$ cat src/rtl/cache_sim_pkg.sv
// Shared constants and types for the sectored cache simulator.
// Line geometry is common to the cache model and the refill responder.
package cache_sim_pkg;

  localparam int unsigned ADDR_W      = 31;
  localparam int unsigned WORD_BITS   = 32;
  localparam int unsigned LINE_BYTES  = 32;
  localparam int unsigned BEATS       = LINE_BYTES / 4;
  localparam int unsigned OFFSET_BITS = $clog2(LINE_BYTES);
  localparam int unsigned BEAT_W      = OFFSET_BITS - 2;

  typedef logic [ADDR_W-1:0] addr_t;
  typedef logic [BEAT_W-1:0] beat_t;

  typedef enum logic [1:0] {
    IDLE,
    WAIT,
    BURST
  } state_t;

  // One response beat as presented on the refill bus.
  typedef struct packed {
    logic                 valid;
    logic                 last;
    addr_t                addr;
    logic [WORD_BITS-1:0] data;
  } rsp_beat_t;

  function automatic addr_t line_base(addr_t a);
    return a & ~ADDR_W'(LINE_BYTES - 1);
  endfunction

  function automatic beat_t word_index(addr_t a);
    return a[OFFSET_BITS-1:2];
  endfunction

  function automatic addr_t beat_addr(addr_t base, beat_t sel);
    return base | (ADDR_W'(sel) << 2);
  endfunction

endpackage

$ cat src/rtl/sector_refill_responder_if.sv
// Request/response bus between the cache model (master) and the refill responder (slave).
interface sector_refill_responder_if;
  import cache_sim_pkg::*;

  logic                 req_valid_41;
  logic                 req_ready_41;
  addr_t                req_addr_41;
  logic                 rsp_valid_41;
  logic                 rsp_ready_41;
  addr_t                rsp_addr_41;
  logic [WORD_BITS-1:0] rsp_data_41;
  logic                 rsp_last_41;

  modport master (
    output req_valid_41, req_addr_41, rsp_ready_41,
    input  req_ready_41, rsp_valid_41, rsp_addr_41, rsp_data_41, rsp_last_41
  );

  modport slave (
    input  req_valid_41, req_addr_41, rsp_ready_41,
    output req_ready_41, rsp_valid_41, rsp_addr_41, rsp_data_41, rsp_last_41
  );

endinterface

$ cat src/rtl/refill_req_fifo.sv
// Synchronous request FIFO with first-word-fall-through head and async active-high reset.
// Pushes while full and pops while empty are ignored.
module refill_req_fifo #(
  parameter int unsigned DEPTH = 2,
  parameter int unsigned W     = 31
) (
  input  logic                       clk_i,
  input  logic                       rst_i,
  input  logic                       push_i,
  input  logic [W-1:0]               din_i,
  input  logic                       pop_i,
  output logic [W-1:0]               dout_c_o,
  output logic                       full_o,
  output logic                       empty_o,
  output logic [$clog2(DEPTH):0]     count_o
);

  localparam int unsigned PTR_W = $clog2(DEPTH);
  localparam int unsigned CNT_W = PTR_W + 1;

  logic [W-1:0]     mem_q [DEPTH];
  logic [PTR_W-1:0] wr_q, rd_q;
  logic [CNT_W-1:0] count_q, count_d;
  logic             full_q, empty_q;
  logic             do_push, do_pop;

  assign do_push  = push_i & ~full_q;
  assign do_pop   = pop_i & ~empty_q;
  assign count_d  = count_q + CNT_W'(do_push) - CNT_W'(do_pop);
  assign dout_c_o = mem_q[rd_q];
  assign full_o   = full_q;
  assign empty_o  = empty_q;
  assign count_o  = count_q;

  always_ff @(posedge clk_i) begin
    if (do_push) mem_q[wr_q] <= din_i;
  end

  // Pointers and flags; flags are registered from the next count.
  always_ff @(posedge clk_i or posedge rst_i) begin
    if (rst_i) begin
      wr_q    <= '0;
      rd_q    <= '0;
      count_q <= '0;
      full_q  <= 1'b0;
      empty_q <= 1'b1;
    end else begin
      if (do_push) wr_q <= wr_q + PTR_W'(1);
      if (do_pop)  rd_q <= rd_q + PTR_W'(1);
      count_q <= count_d;
      full_q  <= (count_d == CNT_W'(DEPTH));
      empty_q <= (count_d == '0);
    end
  end

endmodule

$ cat src/rtl/sector_refill_responder.sv
// Memory-side refill responder: queues line misses and returns each line as a burst of
// pattern-generated words. CRITICAL_WORD_FIRST_EN starts each burst at the requested word.
module sector_refill_responder
  import cache_sim_pkg::*;
#(
  parameter int unsigned          LATENCY    = 4,
  parameter logic [WORD_BITS-1:0] SEED       = 32'hC0DE_0000,
  parameter int unsigned          FIFO_DEPTH = 2
) (
  input  logic                      clk_41,
  input  logic                      rst_41,
  sector_refill_responder_if.slave  bus,
  output logic                      busy_41,
  output logic [ADDR_W-1:0]         refills_41
);

  localparam int unsigned CNT_W = $clog2(FIFO_DEPTH) + 1;

  state_t           state_q, state_d;
  logic [7:0]       cnt_q, cnt_d;
  beat_t            idx_q, idx_d;
  addr_t            base_q, base_d;
  rsp_beat_t        rsp_q, rsp_d;
  addr_t            refills_q, refills_d;
  logic             busy_q, busy_d;

  logic             fifo_push, fifo_pop, fifo_full, fifo_empty;
  addr_t            fifo_dout;
  logic [CNT_W-1:0] fifo_count, fifo_count_d;
  beat_t            sel_idle, sel_wait, sel_next;

  assign fifo_push = bus.req_valid_41 & ~fifo_full;

  refill_req_fifo #(
    .DEPTH (FIFO_DEPTH),
    .W     (ADDR_W)
  ) u_fifo (
    .clk_i    (clk_41),
    .rst_i    (rst_41),
    .push_i   (fifo_push),
    .din_i    (bus.req_addr_41),
    .pop_i    (fifo_pop),
    .dout_c_o (fifo_dout),
    .full_o   (fifo_full),
    .empty_o  (fifo_empty),
    .count_o  (fifo_count)
  );

`ifdef CRITICAL_WORD_FIRST_EN
  beat_t widx_q, widx_d;
  assign sel_idle = word_index(fifo_dout);
  assign sel_wait = widx_q;
  assign sel_next = widx_q + idx_q + beat_t'(1);

  always_ff @(posedge clk_41 or posedge rst_41) begin
    if (rst_41) widx_q <= '0;
    else        widx_q <= widx_d;
  end
`else
  assign sel_idle = '0;
  assign sel_wait = '0;
  assign sel_next = idx_q + beat_t'(1);
`endif

  function automatic rsp_beat_t make_beat(addr_t base, beat_t sel, logic last);
    rsp_beat_t b;
    b.valid = 1'b1;
    b.last  = last;
    b.addr  = beat_addr(base, sel);
    b.data  = {1'b0, b.addr} ^ SEED;
    return b;
  endfunction

  // Next-state, beat sequencing and registered-output computation.
  always_comb begin
    state_d   = state_q;
    cnt_d     = cnt_q;
    idx_d     = idx_q;
    base_d    = base_q;
    rsp_d     = rsp_q;
    refills_d = refills_q;
    fifo_pop  = 1'b0;
`ifdef CRITICAL_WORD_FIRST_EN
    widx_d    = widx_q;
`endif
    case (state_q)
      IDLE: begin
        if (!fifo_empty) begin
          fifo_pop = 1'b1;
          base_d   = line_base(fifo_dout);
          idx_d    = '0;
`ifdef CRITICAL_WORD_FIRST_EN
          widx_d   = sel_idle;
`endif
          if (LATENCY == 0) begin
            state_d = BURST;
            rsp_d   = make_beat(base_d, sel_idle, 1'b0);
          end else begin
            state_d = WAIT;
            cnt_d   = 8'(LATENCY);
          end
        end
      end
      WAIT: begin
        cnt_d = cnt_q - 8'd1;
        if (cnt_q == 8'd1) begin
          state_d = BURST;
          rsp_d   = make_beat(base_q, sel_wait, 1'b0);
        end
      end
      BURST: begin
        if (rsp_q.valid && bus.rsp_ready_41) begin
          if (rsp_q.last) begin
            rsp_d.valid = 1'b0;
            rsp_d.last  = 1'b0;
            refills_d   = refills_q + ADDR_W'(1);
            state_d     = IDLE;
          end else begin
            idx_d = idx_q + beat_t'(1);
            rsp_d = make_beat(base_q, sel_next, idx_q == beat_t'(BEATS - 2));
          end
        end
      end
      default: state_d = IDLE;
    endcase
    fifo_count_d = fifo_count + CNT_W'(fifo_push) - CNT_W'(fifo_pop & ~fifo_empty);
    busy_d       = (state_d != IDLE) || (fifo_count_d != '0);
  end

  always_ff @(posedge clk_41 or posedge rst_41) begin
    if (rst_41) begin
      state_q   <= IDLE;
      cnt_q     <= '0;
      idx_q     <= '0;
      base_q    <= '0;
      rsp_q     <= '0;
      refills_q <= '0;
      busy_q    <= 1'b0;
    end else begin
      state_q   <= state_d;
      cnt_q     <= cnt_d;
      idx_q     <= idx_d;
      base_q    <= base_d;
      rsp_q     <= rsp_d;
      refills_q <= refills_d;
      busy_q    <= busy_d;
    end
  end

  assign bus.req_ready_41 = ~fifo_full;
  assign bus.rsp_valid_41 = rsp_q.valid;
  assign bus.rsp_last_41  = rsp_q.last;
  assign bus.rsp_addr_41  = rsp_q.addr;
  assign bus.rsp_data_41  = rsp_q.data;
  assign busy_41          = busy_q;
  assign refills_41       = refills_q;

endmodule

$ cat src/flat_wrapper.sv
// flat-port wrapper written by rule: the top's interface ports become plain ports
module sector_refill_responder_flat import cache_sim_pkg::*;
#(
  parameter int unsigned          LATENCY    = 4,
  parameter logic [WORD_BITS-1:0] SEED       = 32'hC0DE_0000,
  parameter int unsigned          FIFO_DEPTH = 2
)
  (clk_41, rst_41, busy_41, refills_41, bus_req_valid_41, bus_req_addr_41, bus_rsp_ready_41, bus_req_ready_41, bus_rsp_valid_41, bus_rsp_addr_41, bus_rsp_data_41, bus_rsp_last_41);
  sector_refill_responder_if bus_i ();
  input  logic clk_41;
  input  logic rst_41;
  output logic busy_41;
  output logic [ADDR_W-1:0] refills_41;
  input wire logic [$bits(bus_i.req_valid_41)-1:0] bus_req_valid_41;
  input wire logic [$bits(bus_i.req_addr_41)-1:0] bus_req_addr_41;
  input wire logic [$bits(bus_i.rsp_ready_41)-1:0] bus_rsp_ready_41;
  output wire logic [$bits(bus_i.req_ready_41)-1:0] bus_req_ready_41;
  output wire logic [$bits(bus_i.rsp_valid_41)-1:0] bus_rsp_valid_41;
  output wire logic [$bits(bus_i.rsp_addr_41)-1:0] bus_rsp_addr_41;
  output wire logic [$bits(bus_i.rsp_data_41)-1:0] bus_rsp_data_41;
  output wire logic [$bits(bus_i.rsp_last_41)-1:0] bus_rsp_last_41;
  assign bus_i.req_valid_41 = bus_req_valid_41;
  assign bus_i.req_addr_41 = bus_req_addr_41;
  assign bus_i.rsp_ready_41 = bus_rsp_ready_41;
  assign bus_req_ready_41 = bus_i.req_ready_41;
  assign bus_rsp_valid_41 = bus_i.rsp_valid_41;
  assign bus_rsp_addr_41 = bus_i.rsp_addr_41;
  assign bus_rsp_data_41 = bus_i.rsp_data_41;
  assign bus_rsp_last_41 = bus_i.rsp_last_41;
  sector_refill_responder #(.LATENCY(LATENCY), .SEED(SEED), .FIFO_DEPTH(FIFO_DEPTH)) u_core (.clk_41(clk_41), .rst_41(rst_41), .bus(bus_i), .busy_41(busy_41), .refills_41(refills_41));
endmodule
$ cat config.mk
export PLATFORM = asap7
export DESIGN_NAME = sector_refill_responder_flat
export DESIGN_NICKNAME = d
export VERILOG_FILES = /design/src/rtl/cache_sim_pkg.sv /design/src/rtl/sector_refill_responder_if.sv /design/src/rtl/refill_req_fifo.sv /design/src/rtl/sector_refill_responder.sv /design/src/flat_wrapper.sv
export SDC_FILE = /design/constraint.sdc
export NUM_CORES = 1
export LEC_CHECK = 0
export BUFFER_PORTS_ARGS = -buffer_cell BUFx2_ASAP7_75t_R
export CORE_MARGIN = 1
export CORE_UTILIZATION = 52
export CORNER = TC
export DETAILED_ROUTE_END_ITERATION = 6
export PLACE_DENSITY = 0.87
export SYNTH_ARGS = -nofsm -noshare
export SYNTH_HDL_FRONTEND = slang
export SYNTH_SLANG_ARGS = --single-unit
$ cat constraint.sdc
# times in ps, capacitances in fF
create_clock -name clk_41 -period 440 [get_ports clk_41]
set_clock_uncertainty 15 [all_clocks]
set_input_delay 44 -clock clk_41 [delete_from_list [all_inputs] [get_ports clk_41]]
set_output_delay 44 -clock clk_41 [all_outputs]
set_load 0.5 [all_outputs]
; ---- Word level (Yosys, flattened, before mapping)
; Memory sizes are Yosys's and may differ from the RTL's. A register that Yosys moved wholly into a read port is not among the register bits.
; Cells that the tools add are included.
[word_totals]
output_inout_bits = 98
elab_cells = 78
inputBits = 35
ff_bits = 116
mem_count = 1
ram_bits = 62
[classes]
eq_ne = 9
addsub = 9
bitwise_logic = 10
reduce_logical = 15
muxes = 20
[mem_list]
columns = name, words, word_bits, rd, rd_ports_with_merged_regs, write_ports, line_no
row1 = u_core.u_fifo.mem_q, 2, 31, 1, 1, 1, refill_req_fifo.sv:21  ; logic [W-1:0] mem_q [DEPTH];
[ops]
columns = op, n
row1 = $mux 65, 2
row2 = $pmux 65 s2, 1
row3 = $mux 63, 1
row4 = $add 31x1->31 const B, 1
row5 = $or 31x5->31, 1
row6 = $not 7->8, 2
row7 = $pmux 8 s2, 1
row8 = $mux 2, 5
row9 = $reduce_bool 2->1, 5
row10 = $mux 3, 3
row11 = $eq 8x1->1 const B, 1
row12 = $mux 8, 1
row13 = $reduce_and 4->1, 2
row14 = $sub 8x1->8 const B, 1
row15 = $pmux 2 s3, 1
row16 = $pmux 3 s2, 1
row17 = $reduce_and 3->1, 2
row18 = $add 2x1->2, 2
row19 = $eq 2x2->1 const B, 2
row20 = $logic_not 2->1, 2
row21 = $mux 1, 4
row22 = $ne 2x1->1 const B, 2
row23 = $ne 2x2->1 const B, 2
row24 = $reduce_and 2->1, 2
row25 = other kinds (12), 16

; ---- Logic depth before layout (Yosys ltp)
; Gate-level depths: netlist (run 1).
[logic_depth]
ltp_word = 6
ltp_mapped = 8
depth_no_buf = 5

; ---- By module
; From an unflattened synthesis (run 1), not the netlist that was laid out.
[unflattened]
hier_cells = 838
hier_area_um2 = 120.533
[by_module_without_submodules]
columns = module, instances, cells_each, seq_area_each_um2, area_per_inst_um2
row1 = sector_refill_responder, 1, 501, 41.699, 76.180
row2 = refill_req_fifo, 1, 337, 20.354, 44.352

; ---- Worst setup path after synthesis (run 1)
; Ideal clock, no wire load.
[synth_path]
path_kind = register to register
start = reg u_core.refills_q[13], in the netlist u_core.refills_41[13]
end = reg u_core.refills_q[25], in the netlist u_core.refills_41[25]
setup_time_ps = 24.2
stages_incl_launch_ff = 7
n_path_buf = 1
period_less_slack_ps = 342.0
required_ps = 400.8
slack_ps = 98.0
arrival_ps = 302.8
cell_sequence = DFFASRHQNx1 > OR5x1 > OR4x1 > OR5x1 > BUFx3 > OR4x1 > XNOR2x1
[synth_via]
elab_chain_len = 1
[synth_rtl]
columns = element, line_no
row1 = from (decl), sector_refill_responder.sv:24  ; addr_t refills_q, refills_d;
row2 = from (signal assigned), sector_refill_responder.sv:145  ; refills_q <= refills_d;
row3 = $add 31x1->31, sector_refill_responder.sv:116  ; refills_d = refills_q + ADDR_W'(1);
; Every way passes these cells.
; A chain may end at the register's enable or synchronous reset.

; ---- Worst setup path in the final report (run 1)
[layout_path]
start = reg u_core.refills_q[13], in the netlist u_core.refills_41[13]
end = reg u_core.refills_q[27], in the netlist u_core.refills_41[27]
; The elaborated chain is that of the path after synthesis.

==> results.ini, run 1 <==
[status]
status = finished clean

[clock_tree]
h-tree-depth = 4
cts_buffer_depth = 2
cts_root_buf = BUFx4
clock_sinks = 168
cts_buffers = 17
clock_latency_ps = 84
cts_tree = built
postCtsSetupRepairBufs = 0
path_clk_slew_ps = 18

[die]
die_h_um = 16.5
num_rows = 53
initial_core_util_pct = 53.1
coreArea_um2 = 207
die-area_um2 = 274
fp.dieW_um = 16.5
pin_count = 133

[sta]
rsz0062_at_grt = false
setup_ws_ps = 70.8
finalCritPeriodShare_pct = 83.9
setup_violations = 0
worst_pin_slew_ps = 166
finalHoldWorstSlack_ps = 6.59
hold_viol = 0
period_needed_ps = 369
finalMaxSlewViolations = 0
fin_setup_tns_ps = 0
fmax_ghz = 2.71
slew_headroom_pct = 48.3

[placement]
pre_cts_ws_ps = 76.7
hpwl_mm = 1.36
port-buffer-count = 123
place.gp.congestion = 0.532

[power]
p_total_w = 0.00203
ir_drop_uv = 4650
p_per_area_mw_per_mm2 = 14600
p_leak_nw = 97.2

[worst_setup_path]
crit_type = register to register
worstPathArrival_ps = 418
cp_max_fo = 7
crit_path_end_kind = register
cp_cell_sequence = OR5x1, OR4x1, OR5x1, OR3x1, XNOR2x2
slowest_stage = DFFASRHQNx1
cp-start-kind = register
cp_common_cell = OR5x1
max_stage_delay_ps = 79
worstPathRequired_ps = 489

[synth]
synth_area_leaders = DFFASRHQNx1 (40%), DFFHQNx1 (14%), AO21x1 (7.3%)
synth_cell_types = 31
postSynthCellCount = 774
ys_seq_elements = 168
ys.flop_type = DFFASRHQNx1
yosysWarnings = 1
yosysMostFrequentCell = INVx1
syn_area_um2 = 110
async_reset_ff_share_pct = 69.0
synth_top_area_share_pct = 40.0
synth_area_per_cell_um2 = 0.142
synth.largest_area_cell = DFFASRHQNx1
synth_common_cells = INVx1 (136), DFFASRHQNx1 (116), AO21x1 (92), NOR2x1 (66), BUFx2 (60)
ys_seq_area_share_pct = 53.8

[detailed_routing]
first_pass_iters = 4
via_count = 7639
antenna_left = 0
vias_per_cell = 6.33
drtIter0Drc = 251
drc = 0
wl_mm = 1.97
avgRoutedWirePerCell_um = 1.63

[global_routing]
grt_max_degree = 70
grt_pass1_wl_mm = 3.26
grt_usage_pct = 8.89
grt_pass1_vias = 7023
overflow = 0

[worst_hold_path]
hold_path_class = input port to register

[finish]
num-fill-cells = 961
synthToLayoutAreaGrowth_pct = 25.9
drive_gt1_share_pct = 35.2
antenna_cells = 0
final_nets = 1123
register_area_um2 = 59.1
multi_input_area_um2 = 40.0
final_util_pct = 66.9

[run]
drv_cap = 0

per-layer routing:
layer | wire, µm | global-route usage (%) | vias up | part of all wire (%)
M3 | 981 | 17.8 | 446 | 50
M6 | 0 | 0 | 0 | 0
M5 | 57 | 2.55 | 0 | 2.9
M2 | 743 | 20.9 | 4162 | 38
M4 | 186 | 2.36 | 77 | 9.5
M7 | 0 | 0 | - | 0
M1 | - | - | 2954 | -
worst paths after layout:
| check | from | to | slack, ps | cells past startpoint |
|---|---|---|---|---|
| setup / recovery | u_core.refills_41[13] | u_core.refills_41[27] | 71 | 5 |
| max in group asynchronous | rst_41 | u_core.bus.rsp_addr_41[14] | 264 | 5 |
| hold reg to reg | u_core.base_q[18] | u_core.bus.rsp_data_41[18] | 49 | 1 |
| min in group asynchronous | rst_41 | u_core.bus.rsp_valid_41 | 8 | 4 |
| setup reg to reg | u_core.refills_41[13] | u_core.refills_41[27] | 71 | 5 |
| hold / removal | bus_rsp_ready_41 | u_core.bus.rsp_addr_41[4] | 7 | 4 |
critical path: cells and delay by family, from the launching register on:
kind | cells | cell delay [ps]
simple gates | 4 | 224
flops | 1 | 79
xor+xnor | 1 | 30
flip-flops by register name, indices dropped and copies added (netlist names):
register	count
u_core.base_q	26
u_core.bus.rsp_addr_41	29
u_core.bus.rsp_data_41	8
u_core.bus.rsp_last_41	1
u_core.bus.rsp_valid_41	1
u_core.busy_41	1
u_core.cnt_q	8
u_core.idx_q	3
u_core.refills_41	31
u_core.state_q	2
u_core.u_fifo.count_o	2
u_core.u_fifo.empty_o	1
u_core.u_fifo.full_o	1
u_core.u_fifo.mem_q	52
u_core.u_fifo.rd_q	1
u_core.u_fifo.wr_q	1
cells by family after synthesis:
family,share of synthesized area (%)
compound gates,14.7
xor+xnor,4.85
buf+inv,9.82
flops,53.8
other cells,0.0795
simple gates,16.8
what timing repair did:
item	4_1_cts	5_1_grt
hold buffers	106	0
hold endpoints to repair	101	0
gates resized for setup	0	0
where the power goes:
group / total (W) / internal, W / switching, W / leakage, nW
combinational: 0.000786 / 0.000424 / 0.000361 / 56.3
clock: 0.000417 / 0.000221 / 0.000196 / 8.21
sequential: 0.000824 / 0.000717 / 0.000107 / 32.6
layout by cell type, fill, tap and decap left out, drive strengths merged:
| cell | instances |
|---|---|
| AND2 | 14 |
| AND3 | 8 |
| AND4 | 6 |
| AND5 | 3 |
| AO21 | 92 |
| AO32 | 1 |
| BUF | 261 |
| CKINVDC | 7 |
| DFFASRHQN | 116 |
| DFFHQN | 52 |
| INV | 142 |
| NAND2 | 34 |
| NOR2 | 66 |
| OA21 | 37 |
| OA211 | 27 |
| OA22 | 1 |
| OAI21 | 7 |
| OAI22 | 1 |
| OR2 | 3 |
| OR3 | 51 |
| OR4 | 13 |
| OR5 | 6 |
| TIEHI | 116 |
| TIELO | 4 |
| XNOR2 | 31 |
| XOR2 | 2 |
cell type report:
cell class,count,area share [%]
Inverter,137,4.37
Timing Repair Buffer,241,12.9
Clock inverter,12,2.11
Sequential cell,168,42.7
Multi-Input combinational cell,403,28.9
Tap cell,106,2.23
Tie cell,120,3.79
Clock buffer,20,3.04
stage by stage:
step / std cells / cell area (µm²)
floorplan: 892 / 115
global placement: 1069 / 124
detailed placement: 1069 / 124
CTS: 1207 / 138
global route: 1207 / 138
finish: 1207 / 138
(Power assumes the default switching activity.)
==> run 2: changes to the inputs <==
CORE_UTILIZATION = 55   (was 52)
PLACE_DENSITY = 0.88   (was 0.87)
clock period = 380 ps   (was 440 ps; I/O delays follow)
==> run 2 against run 1 <==
Maximum frequency grew 3.5%; clock power rose by 16%; critical path type unchanged; cell count up 0.17%; clock-buffer cell count stayed put; hold slack worse by 2.0 ps; sequential cell count unchanged; global-route usage is 0.56 points higher; sequential share of layout area increased by 0.22 points; combinational power up 16%; total power up 16%; largest power group unchanged; die area fell by 4.8%; final area decreased by 0.51%.
==> results.ini, run 2 (same netlist as run 1, synthesis figures left out) <==
[sta]
fmax_ghz = 2.80  ; was 2.71 GHz
finalHoldWorstSlack_ps = 4.57  ; was 6.59 ps
worst_pin_slew_ps = 130  ; was 166 ps
rsz0062_at_grt = false  ; unchanged
fin_setup_tns_ps = 0  ; unchanged
finalCritPeriodShare_pct = 93.8  ; was 83.9%
hold_viol = 0  ; unchanged
setup_violations = 0  ; unchanged
slew_headroom_pct = 59.4  ; was 48.3%
finalMaxSlewViolations = 0  ; unchanged
period_needed_ps = 357  ; was 369 ps

[detailed_routing]
avgRoutedWirePerCell_um = 1.65  ; was 1.63 µm
drt-m2-wl_um = 735  ; was 743 µm
dr_wl_m4_um = 221  ; was 186 µm
vias_per_cell = 6.33  ; about the same
antenna_left = 0  ; unchanged
drc = 0  ; unchanged
m3WireLength_um = 978  ; was 981 µm
via_count = 7647  ; was 7639
wl_mm = 2.00  ; was 1.97 mm
first_pass_iters = 4  ; unchanged
drtIter0Drc = 286  ; was 251

[clock_tree]
cts_resized = 0  ; unchanged
cts_tree = built  ; unchanged
h-tree-depth = 4  ; unchanged
path_clk_slew_ps = 20  ; was 18 ps
clock_sinks = 168  ; unchanged
holdBufCountCts = 110  ; was 106
postCtsSetupRepairBufs = 0  ; unchanged
cts_buffers = 17  ; unchanged
clock_latency_ps = 86  ; was 84 ps
cts_buffer_depth = 2  ; unchanged
cts_root_buf = BUFx4  ; unchanged

[finish]
largest_reg_flops = 52  ; unchanged
final_nets = 1128  ; was 1123
drive_gt1_share_pct = 35.4  ; was 35.2%
final_cell_mix = BUFx2 (233), INVx1 (136), DFFASRHQNx1 (116), TIEHIx1 (116), AO21x1 (92)  ; was BUFx2 (229), INVx1 (135), DFFASRHQNx1 (116), TIEHIx1 (116), AO21x1 (92)
layout_commonest_cell = BUFx2  ; unchanged
synthToLayoutAreaGrowth_pct = 25.3  ; was 25.9%
antenna_cells = 0  ; unchanged
largest-register = u_core.u_fifo.mem_q  ; unchanged
design_area_um2 = 138  ; about the same

[worst_setup_path]
slowest_stage = OR5x1  ; was DFFASRHQNx1
worstPathRequired_ps = 430  ; was 489 ps
r2r_end = u_core.refills_41[27]  ; unchanged
cp_cell_sequence = OR5x1, OR4x1, OR5x1, OR3x1, XNOR2x2  ; unchanged
ff2ff_path_depth = 5  ; unchanged
worstReg2RegStart = u_core.refills_41[14]  ; was u_core.refills_41[13]
max_stage_delay_ps = 72  ; was 79 ps
cp_max_fo = 7  ; unchanged
reg2reg_slack_ps = 23  ; was 71 ps
crit_path_end_kind = register  ; unchanged
worstPathArrival_ps = 406  ; was 418 ps
crit_type = register to register  ; unchanged
cp-start-kind = register  ; unchanged
cp_common_cell = OR5x1  ; unchanged

[placement]
place.gp.congestion = 0.565  ; was 0.532
postPlaceCellArea_um2 = 124  ; about the same
port-buffer-count = 123  ; unchanged
hpwl_mm = 1.35  ; was 1.36 mm

[die]
coreArea_um2 = 198  ; was 207 µm²
initial_core_util_pct = 55.6  ; was 53.1%
die-area_um2 = 261  ; was 274 µm²
fp.dieW_um = 16.1  ; was 16.5 µm
die_h_um = 16.1  ; was 16.5 µm
pin_count = 133  ; unchanged
num_rows = 52  ; was 53

[worst_hold_path]
hold-path-endpoint = u_core.u_fifo.mem_q[0][12]  ; was u_core.bus.rsp_addr_41[4]
hold_path_class = input port to register  ; unchanged
worstHoldStart = bus_req_addr_41[12]  ; was bus_rsp_ready_41
hold_depth = 6  ; was 4

[power]
p_per_area_mw_per_mm2 = 17100  ; was 14600 mW/mm²
ir_drop_uv = 5990  ; was 4650 µV
p_leak_nw = 98.2  ; was 97.2 nW
p_total_w = 0.00236  ; was 0.00203 W

[global_routing]
grt_max_degree = 90  ; was 70
overflow = 0  ; unchanged
grt_pass1_wl_mm = 3.25  ; was 3.26 mm
grt_pass1_vias = 6958  ; was 7023
grt_usage_pct = 9.45  ; was 8.89%

[status]
status = finished clean  ; unchanged

[run]
drv_cap = 0  ; unchanged

-- run 2: where the power goes --
| group | total (W) | leakage, nW | switching, W | internal (W) |
|---|---|---|---|---|
| registers | 0.000958 | 32.6 | 0.000128 | 0.000831 |
| clock network | 0.000485 | 8.34 | 0.000208 | 0.000277 |
| logic | 0.000912 | 57.3 | 0.000419 | 0.000493 |
| total | 0.00236 | 98.2 | 0.000754 | 0.00160 |
-- run 2: layer usage --
metal,vias up,track usage [%],part of all wire [%]
M6,0,0,0
M5,0,2.63,2.9
M2,4128,22.1,37
M4,78,3.05,11
M1,2965,-,-
M7,-,0,0
M3,476,18.7,49
-- run 2: final cells by class --
type | instances | area [µm²]
sequential | 168 | 59.1
tap | 104 | 3.03
multi-input combinational | 403 | 40.0
timing repair buffer | 246 | 18.5
clock inverter | 11 | 1.20
inverter | 137 | 6.05
clock buffer | 20 | 4.68
tie | 120 | 5.25
fill | 955 | 60.1
-- run 2: per-stage QoR --
step           utilization, %  cells  setup slack [ps]
3_5_place_dp             62.6   1068              28.4
6_report                 69.6   1209              23.4
4_1_cts                  69.6   1209              26.5
5_1_grt                  69.6   1209              17.0
3_3_place_gp             62.6   1068              32.2
2_1_floorplan               -    892              38.0
-- run 2: critical path, delay by kind of cell (launching register included) --
kind	cells	cell delay (ps)
XOR/XNOR	1	29
flip-flops	1	68
AND/OR/NAND/NOR	4	222
-- run 2: how the worst max path moves through the flow --
stage                                startpoint               endpoint  slack, ps  cells past startpoint
after floorplan           u_core.refills_41[13]  u_core.refills_41[25]         38                      6
after global placement    u_core.refills_41[14]  u_core.refills_41[25]         32                      5
after detailed placement  u_core.refills_41[14]  u_core.refills_41[25]         28                      5
after CTS                 u_core.refills_41[14]  u_core.refills_41[27]         27                      5
after global routing      u_core.refills_41[14]  u_core.refills_41[27]         17                      5
final                     u_core.refills_41[14]  u_core.refills_41[27]         23                      5
==> run 3: changes to the inputs <==
ABC_AREA = 1   (was unset)
CTS_CLUSTER_DIAMETER = 8   (was unset)
PLACE_DENSITY = 0.87   (was 0.88)
clock period = 410 ps   (was 380 ps; I/O delays follow)
==> run 3 against run 2 <==
Sequential cell count unchanged; hold slack improved by 5.4 ps; register-to-register slack improved by 23 ps; cell count increased by 9.2%; critical path type unchanged; core utilization decreased by 1.0 points; first-iteration DRC count decreased by 43%; via count increased by 6.2%; sequential share of layout area decreased by 4.0 points.
==> results.ini, run 3 <==
[status]
status = finished clean  ; unchanged

[clock_tree]
holdBufCountCts = 107  ; was 110
cts_resized = 0  ; unchanged
clock_latency_ps = 88  ; was 86 ps
clock_sinks = 168  ; unchanged
h-tree-depth = 4  ; unchanged
cts_tree = built  ; unchanged
cts_buffer_depth = 2  ; unchanged
cts_root_buf = BUFx4  ; unchanged
cts_buffers = 17  ; unchanged
postCtsSetupRepairBufs = 0  ; unchanged
path_clk_slew_ps = 19  ; was 20 ps

[power]
p_per_area_mw_per_mm2 = 15300  ; was 17100 mW/mm²
p_leak_nw = 112  ; was 98.2 nW
ir_drop_uv = 6120  ; was 5990 µV

[finish]
fin_cells = 1320  ; was 1209
largest-register = u_core.u_fifo.mem_q  ; unchanged
synthToLayoutAreaGrowth_pct = 23.7  ; was 25.3%
largest_reg_flops = 52  ; unchanged
final_nets = 1232  ; was 1128
final_cell_mix = BUFx2 (231), NAND2x1 (155), INVx1 (140)  ; was BUFx2 (233), INVx1 (136), DFFASRHQNx1 (116), TIEHIx1 (116), AO21x1 (92)
drive_gt1_share_pct = 33.0  ; was 35.4%
register_area_um2 = 59.1  ; unchanged
num-fill-cells = 1023  ; was 955
antenna_cells = 0  ; unchanged
layout_commonest_cell = BUFx2  ; unchanged
multi_input_area_um2 = 51.7  ; was 40.0 µm²

[sta]
fin_setup_tns_ps = 0  ; unchanged
rsz0062_at_grt = false  ; unchanged
finalCritPeriodShare_pct = 88.7  ; was 93.8%
finalMaxSlewViolations = 0  ; unchanged
setup_violations = 0  ; unchanged
finalHoldWorstSlack_ps = 9.95  ; was 4.57 ps
hold_viol = 0  ; unchanged
worst_pin_slew_ps = 192  ; was 130 ps
fmax_ghz = 2.75  ; was 2.80 GHz
period_needed_ps = 364  ; was 357 ps
slew_headroom_pct = 40.1  ; was 59.4%

[synth]
synth.largest_area_cell = DFFASRHQNx1  ; unchanged
postSynthCellCount = 881  ; was 774
synth_cell_types = 36  ; was 31
async_reset_ff_share_pct = 69.0  ; unchanged
synth_top_area_share_pct = 35.8  ; was 40.0%
synth_area_leaders = DFFASRHQNx1 (36%), DFFHQNx1 (12%), NAND2x1 (11%)  ; was DFFASRHQNx1 (40%), DFFHQNx1 (14%), AO21x1 (7.3%)
yosysWarnings = 1  ; unchanged
ys_seq_elements = 168  ; unchanged
ys_seq_area_share_pct = 48.2  ; was 53.8%
synth_area_per_cell_um2 = 0.139  ; was 0.142 µm²
synth_common_cells = NAND2x1 (155), INVx1 (142), DFFASRHQNx1 (116), NOR2x1 (72), AO21x1 (60)  ; was INVx1 (136), DFFASRHQNx1 (116), AO21x1 (92), NOR2x1 (66), BUFx2 (60)
ys.flop_type = DFFASRHQNx1  ; unchanged
syn_area_um2 = 123  ; was 110 µm²
yosysMostFrequentCell = NAND2x1  ; was INVx1

[detailed_routing]
wl_mm = 2.10  ; was 2.00 mm
via_count = 8119  ; was 7647
avgRoutedWirePerCell_um = 1.59  ; was 1.65 µm
antenna_left = 0  ; unchanged
drtIter0Drc = 162  ; was 286
vias_per_cell = 6.15  ; was 6.33
first_pass_iters = 4  ; unchanged
drc = 0  ; unchanged

[die]
coreArea_um2 = 221  ; was 198 µm²
fp.dieW_um = 16.9  ; was 16.1 µm
initial_core_util_pct = 55.5  ; was 55.6%
die_h_um = 16.9  ; was 16.1 µm
pin_count = 133  ; unchanged
die-area_um2 = 287  ; was 261 µm²
num_rows = 55  ; was 52

[worst_setup_path]
worstPathRequired_ps = 459  ; was 430 ps
crit_path_end_kind = register  ; unchanged
reg2reg_slack_ps = 46  ; was 23 ps
crit_type = register to register  ; unchanged
worstPathArrival_ps = 412  ; was 406 ps
endpoint = u_core.bus.rsp_addr_41[12]  ; was u_core.refills_41[27]
r2r_end = u_core.bus.rsp_addr_41[12]  ; was u_core.refills_41[27]
cp-start-kind = register  ; unchanged
crit_start = u_core.state_q[0]  ; was u_core.refills_41[14]
cp_max_fo = 29  ; was 7
ff2ff_path_depth = 8  ; was 5
worstReg2RegStart = u_core.state_q[0]  ; was u_core.refills_41[14]

[worst_hold_path]
hold_path_class = input port to async pin  ; was input port to register

[global_routing]
grt_pass1_vias = 7635  ; was 6958
grt_usage_pct = 9.32  ; was 9.45%
grt_max_degree = 62  ; was 90
grt_pass1_wl_mm = 3.52  ; was 3.25 mm
overflow = 0  ; unchanged

[placement]
numPlacedInstances = 1180  ; was 1068
hpwl_mm = 1.49  ; was 1.35 mm
port-buffer-count = 123  ; unchanged
place.gp.congestion = 0.544  ; was 0.565

[run]
drv_cap = 0  ; unchanged

## run 3: changes by cell type in the layout (fill, tap and decap cells not counted), sizes merged, moves of 31 or more
cell	before	now
XNOR2	31	0
OR3	51	5
NAND2	34	160
XOR2	2	34
OAI21	7	45
AO21	92	60
## run 3: cell families after synthesis
logic type      Yosys count  synth area share [%]
flops                   168                  48.2
simple gates            293                  23.1
compound gates          171                  14.6
other cells               2                0.0713
xor+xnor                 34                  4.47
buf+inv                 213                  9.61
## run 3: critical path: stages, from the launching register on
cell         delay [ps]
DFFASRHQNx1          90
INVx2                29
NOR2x2               20
INVx2                16
NOR2x1               16
AOI21x1              53
BUFx6f               46
OAI21x1              20
NAND2x1              16
## run 3: how the worst min path moves through the flow
stage,startpoint,end,slack (ps)
3_5_place_dp,u_core.bus.rsp_addr_41[4],u_core.bus.rsp_addr_41[4],42
6_report,rst_41,u_core.refills_41[30],10
2_1_floorplan,bus_req_addr_41[13],u_core.u_fifo.mem_q[0][13],34
4_1_cts,bus_req_valid_41,u_core.u_fifo.wr_q,3
5_1_grt,bus_req_addr_41[29],u_core.u_fifo.mem_q[1][29],5
3_3_place_gp,u_core.bus.rsp_addr_41[2],u_core.bus.rsp_addr_41[2],42
## run 3: stage by stage
step | utilization [%] | total power [W] | area [µm²] | setup slack [ps]
after floorplan | - | 0.00171 | 128 | 112
after global placement | 61.6 | 0.00181 | 136 | 64.2
after detailed placement | 61.6 | 0.00182 | 136 | 58.9
after CTS | 68.6 | 0.00233 | 152 | 56.0
after global routing | 68.6 | 0.00241 | 152 | 37.6
final | 68.6 | 0.00233 | 152 | 46.4
## run 3: report_power, final
| group | total, W | switching, W | internal (W) |
|---|---|---|---|
| combinational | 0.00101 | 0.000549 | 0.000462 |
| sequential | 0.000862 | 0.000122 | 0.000741 |
| clock | 0.000455 | 0.000230 | 0.000225 |
## run 3: per-layer routing
layer	global-route usage, %	vias to the layer above	wire [µm]
M1	-	3196	-
M2	21.0	4361	741
M3	19.3	473	1070
M4	2.38	89	212
M5	3.05	0	80
M6	0	0	0
M7	0	-	0
## run 3: area by class of cell
cell class,instances,area share (%)
clock buffer,18,2.51
clock inverter,14,2.59
inverter,152,4.51
multi-input combinational,498,34.1
sequential,168,38.9
tap,110,2.11
tie,120,3.46
timing repair buffer,240,11.8
